<file path="src/rtl/decode_register_queue.sv">
// Decodes x86 register fields per channel at push time and queues the one-hot results in a DEPTH-entry FIFO.
// Optional macro DECODE_REGISTER_QUEUE_SREG_EN adds segment-register decoding (in_sreg_sel / out_sreg).
module decode_register_queue #(
  parameter int CHANNELS = 2,
  parameter int DEPTH    = 2
) (
  input  logic                         clock,
  input  logic                         reset,
  input  logic                         in_valid,
  output logic                         in_ready,
  input  logic [3*CHANNELS-1:0]        in_reg,
  input  logic                         bit_width_16,
  input  logic                         bit_width_32,
  input  logic                         w_is_present,
  input  logic                         w,
  output logic                         out_valid,
  input  logic                         out_ready,
  output logic [24*CHANNELS-1:0]       out_onehot,
  output logic [2*CHANNELS-1:0]        out_size,
  output logic [CHANNELS-1:0]          out_err,
`ifdef DECODE_REGISTER_QUEUE_SREG_EN
  input  logic [CHANNELS-1:0]          in_sreg_sel,
  output logic [8*CHANNELS-1:0]        out_sreg,
`endif
  output logic [$clog2(DEPTH+1)-1:0]   level
);

  localparam int PW = $clog2(DEPTH);
  localparam int LW = $clog2(DEPTH+1);

  logic [24*CHANNELS-1:0] dec_onehot;
  logic [2*CHANNELS-1:0]  dec_size;
  logic [CHANNELS-1:0]    dec_err;
`ifdef DECODE_REGISTER_QUEUE_SREG_EN
  logic [8*CHANNELS-1:0]  dec_sreg;
`endif

  genvar gi;
  generate
    for (gi = 0; gi < CHANNELS; gi++) begin : g_dec
      logic [2:0]  r;
      logic [23:0] oh_c;
      logic [1:0]  sz_c;
      logic        er_c;
      logic [7:0]  sr_c;

      assign r = in_reg[3*gi +: 3];

      always_comb begin
        oh_c = '0;
        sz_c = 2'b01;
        er_c = 1'b0;
        sr_c = '0;
`ifdef DECODE_REGISTER_QUEUE_SREG_EN
        if (in_sreg_sel[gi]) begin
          if (r <= 3'd5) sr_c[r] = 1'b1;
          else           er_c    = 1'b1;
        end else
`endif
        // Explicit byte form wins, then dword over word when both width bits are set
        if (w_is_present && !w) begin
          sz_c = 2'b00;
          oh_c[{2'b00, r}] = 1'b1;
        end else if (bit_width_32) begin
          sz_c = 2'b10;
          oh_c[{2'b10, r}] = 1'b1;
        end else if (bit_width_16) begin
          sz_c = 2'b01;
          oh_c[{2'b01, r}] = 1'b1;
        end else begin
          er_c = 1'b1;
        end
      end

      assign dec_onehot[24*gi +: 24] = oh_c;
      assign dec_size[2*gi +: 2]     = sz_c;
      assign dec_err[gi]             = er_c;
`ifdef DECODE_REGISTER_QUEUE_SREG_EN
      assign dec_sreg[8*gi +: 8]     = sr_c;
`endif
    end
  endgenerate

  logic [24*CHANNELS-1:0] onehot_mem [DEPTH];
  logic [2*CHANNELS-1:0]  size_mem   [DEPTH];
  logic [CHANNELS-1:0]    err_mem    [DEPTH];
`ifdef DECODE_REGISTER_QUEUE_SREG_EN
  logic [8*CHANNELS-1:0]  sreg_mem   [DEPTH];
`endif

  logic [PW-1:0] wr_ptr_q, wr_ptr_d;
  logic [PW-1:0] rd_ptr_q, rd_ptr_d;
  logic [LW-1:0] level_q, level_d;
  logic          push, pop;

  assign in_ready  = (level_q < LW'(DEPTH));
  assign out_valid = (level_q != '0);
  assign push      = in_valid && in_ready;
  assign pop       = out_valid && out_ready;
  assign level     = level_q;

  // DEPTH is a power of two, so pointer increments wrap naturally
  always_comb begin
    wr_ptr_d = push ? wr_ptr_q + 1'b1 : wr_ptr_q;
    rd_ptr_d = pop  ? rd_ptr_q + 1'b1 : rd_ptr_q;
    level_d  = level_q;
    case ({push, pop})
      2'b10:   level_d = level_q + 1'b1;
      2'b01:   level_d = level_q - 1'b1;
      default: level_d = level_q;
    endcase
  end

  always_ff @(posedge clock) begin
    if (reset) begin
      wr_ptr_q <= '0;
      rd_ptr_q <= '0;
      level_q  <= '0;
    end else begin
      wr_ptr_q <= wr_ptr_d;
      rd_ptr_q <= rd_ptr_d;
      level_q  <= level_d;
    end
  end

  always_ff @(posedge clock) begin
    if (push && !reset) begin
      onehot_mem[wr_ptr_q] <= dec_onehot;
      size_mem[wr_ptr_q]   <= dec_size;
      err_mem[wr_ptr_q]    <= dec_err;
`ifdef DECODE_REGISTER_QUEUE_SREG_EN
      sreg_mem[wr_ptr_q]   <= dec_sreg;
`endif
    end
  end

  // Empty queue presents all-zero payload instead of stale storage
  assign out_onehot = out_valid ? onehot_mem[rd_ptr_q] : '0;
  assign out_size   = out_valid ? size_mem[rd_ptr_q]   : '0;
  assign out_err    = out_valid ? err_mem[rd_ptr_q]    : '0;
`ifdef DECODE_REGISTER_QUEUE_SREG_EN
  assign out_sreg   = out_valid ? sreg_mem[rd_ptr_q]   : '0;
`endif

endmodule

</file>
<file path="config.mk">
export PLATFORM = asap7
export DESIGN_NAME = decode_register_queue
export DESIGN_NICKNAME = d
export VERILOG_FILES = /design/src/rtl/decode_register_queue.sv
export SDC_FILE = /design/constraint.sdc
export NUM_CORES = 1
export LEC_CHECK = 0
export BUFFER_PORTS_ARGS = -buffer_cell BUFx3_ASAP7_75t_R
export CAP_MARGIN = 10
export CORE_MARGIN = 1
export CORE_UTILIZATION = 45
export CORNER = TC
export DETAILED_ROUTE_END_ITERATION = 8
export GPL_TIMING_DRIVEN = 0
export PLACE_DENSITY = 0.65
export SETUP_SLACK_MARGIN = 20.0
export SLEW_MARGIN = 0
export SYNTH_ARGS = -nofsm -noshare
export SYNTH_HDL_FRONTEND = slang
export SYNTH_SLANG_ARGS = --single-unit
</file>
<file path="constraint.sdc">
# times in ps, capacitances in fF
create_clock -name clock -period 237 [get_ports clock]
set_clock_uncertainty 15 [all_clocks]
set_input_delay 23.7 -clock clock [delete_from_list [all_inputs] [get_ports clock]]
set_output_delay 23.7 -clock clock [all_outputs]
set_load 5 [all_outputs]
</file>
==> results.sh <==
export IMPL_fillers=1058
export IMPL_via_per_inst=7.83
export IMPL_ir_drop_uv=4150
export IMPL_multi_input_area_um2=56.8
export IMPL_overflow=0
export IMPL_grt_pass1_wl_um=3860
export IMPL_std_cell_rows=55
export IMPL_min_path_type="in -> reg"
export IMPL_die_w_um=16.9
export IMPL_place_congestion=0.597
export IMPL_grt_max_degree=17
export IMPL_final_common_cell="INVx1"
export IMPL_pre_cts_slack_ps=-29.9
export IMPL_areaGrowthSynthToFinish_pct=25.1
export IMPL_ys_flop_type="DFFHQNx1"
export IMPL_layout_drive_gt1_share_pct=56.9
export IMPL_synth_yosys_seq_area_share_pct=31.1
export IMPL_r2r_end="onehot_mem[0][40]"
export IMPL_detail_route_first_pass_iterations=4
export IMPL_dieArea_um2=287
export IMPL_reg2reg_slack_ps=-54
export IMPL_routed_wirelength_um=2640
export IMPL_ys_ff_latch=107
export IMPL_worst_slack_ps=-78.6
export IMPL_synth_area_um2=100
export IMPL_crit_path_start="level[1]"
export IMPL_initial_core_util_pct=45.3
export IMPL_max_freq_ghz=3.17
export IMPL_yosys_warnings=1
export IMPL_post_drt_wl_per_cell_um=2.86
export IMPL_final_cell_mix="106 x INVx1, 105 x DFFHQNx1, 102 x OA31x2"
export IMPL_h_tree_depth=3
export IMPL_cts_made_buffers=9
export IMPL_fin_util_pct=56.7
export IMPL_postSynthAreaPerCell_um2=0.150
export IMPL_setup_viol=163
export IMPL_power_density_nw_per_um2=11300
export IMPL_cts_tree="done"
export IMPL_total_leakage_power_nw=129
export IMPL_worstReg2RegStart="level[1]"
export IMPL_hold_depth=5
export IMPL_violations="negative setup slack"
export IMPL_ys_types=27
export IMPL_fin_tns_setup_ps=-8670
export IMPL_crit_end="out_size[2]"
export IMPL_antenna_cells=0
export IMPL_cp_max_fo=8
export IMPL_root_buffer="BUFx4"
export IMPL_synth_cells=668
export IMPL_fin_hold_ws_ps=0.333
export IMPL_core_area_um2=221
export IMPL_first_global_vias=6680
export IMPL_dr_total_vias=7229
export IMPL_drc=0
export IMPL_ant_nets=0
export IMPL_dr_first_iter_drc_count=114
export IMPL_slew_headroom_pct=78.8
export IMPL_numPortBuffers=66
export IMPL_status="finished with violations"
export IMPL_dp_hpwl_um=1750
export IMPL_worstPathRequired_ps=198
export IMPL_dieHeight_um=16.9
export IMPL_finalCritPeriodShare_pct=133
export IMPL_r2r_cells=9
export IMPL_rsz0062_at_grt="yes"
export IMPL_regArea_um2=31.2
export IMPL_fin_crit_ps=316
export IMPL_tightest_slew_ps=67.7
export IMPL_drv_slew=0
export IMPL_drv_cap=0
export IMPL_syn_nets=682
export IMPL_grt_use_total_pct=11.1
export IMPL_clock_path_buffers=2
export IMPL_clk_pin_slew_ps=30
export IMPL_start_kind="register"
export IMPL_boundaryPins=72
export IMPL_nets=823
export IMPL_hold_viol=0
export IMPL_synthArstFlopShare_pct=0
export IMPL_clock_latency_ps=68
export IMPL_cts_sinks=107
export IMPL_end_kind="output port"
export IMPL_crit_arrival_ps=277
export IMPL_critical_path_class="reg -> out"
[worst min path at each step]
stage | start | end | slack (ps)
after floorplan | bit_width_32 | size_mem[1][2] | 25
after global placement | reset | rd_ptr_q | 46
after detailed placement | reset | register | 48
after CTS | reset | rd_ptr_q | 0.6
after global routing | reset | rd_ptr_q | -0.04
final | reset | register | 0.3
[layer usage]
metal  vias up  routed length [µm]  track usage (%)
M6           0                   0                0
M2        4012                 980             25.5
M4          84                 264             2.43
M7           -                   0                0
M5           0                  79             2.96
M3         495                1320             23.0
M1        2638                   -                -
[layout make-up]
class	instances	share of cell area, %
well taps	110	2.56
plain buffers	83	9.19
inverters	110	3.92
flip-flops and latches	107	24.9
clock inverters	3	0.174
clock buffers	12	1.27
repair buffers	129	12.8
multi-input cells	369	45.2
[power by group]
part / leakage [nW] / switching, mW / internal [mW]
Combinational: 103 / 0.243 / 0.234
Sequential: 23.8 / 0.0228 / 0.603
Clock: 2.29 / 0.183 / 0.131
Total: 129 / 0.449 / 0.968
[cells by family after synthesis]
logic type	after synthesis	synth area share, %
flops	107	31.1
xor+xnor	1	0.160
compound gates	271	47.3
buf+inv	193	12.5
simple gates	96	8.91
[through the flow]
step           total power, mW  area (µm²)  std cells
2_1_floorplan            0.960         101        668
3_3_place_gp              1.03         110        844
3_5_place_dp              1.03         110        844
4_1_cts                   1.39         123        916
5_1_grt                   1.45         125        923
6_report                  1.42         125        923
[critical path, stage by stage (launching register included)]
cell and delay [ps]:
DFFHQNx2 67, BUFx6f 23, NAND2x2 19, BUFx6f 27, OA211x2 35, BUFx6f 20
BUFx12f 16
[Yosys cell counts, drive strengths merged, types with 2 or more instances]
cell type,number,share of area [%]
AND2,6,0.52
AND3,16,1.4
AND4,5,0.51
AND5,4,0.47
AO21,36,3.1
AO31,56,13
AOI21,15,1.7
BUF,83,7.7
DFFHQN,107,31
INV,110,4.8
NAND2,53,4.7
NOR2,4,0.35
NOR3,2,0.32
OA21,4,0.41
OA211,57,6.6
OA31,102,22
OR5,5,0.58
[flip-flops by register name (all words and copies together), names as in the netlist, named ones only]
name,flops
err_mem,2
rd_ptr_q,1
level,2
wr_ptr_q,1
size_mem,4
onehot_mem,96
[what timing repair did]
item                       CTS  global route
setup buffers               21             5
hold buffers                19             0
resized for setup          167            28
setup endpoints to repair  161           165
hold endpoints to repair    41             0
gates cloned                17             2
pin swaps                    7             4
(Power assumes the default switching activity.)
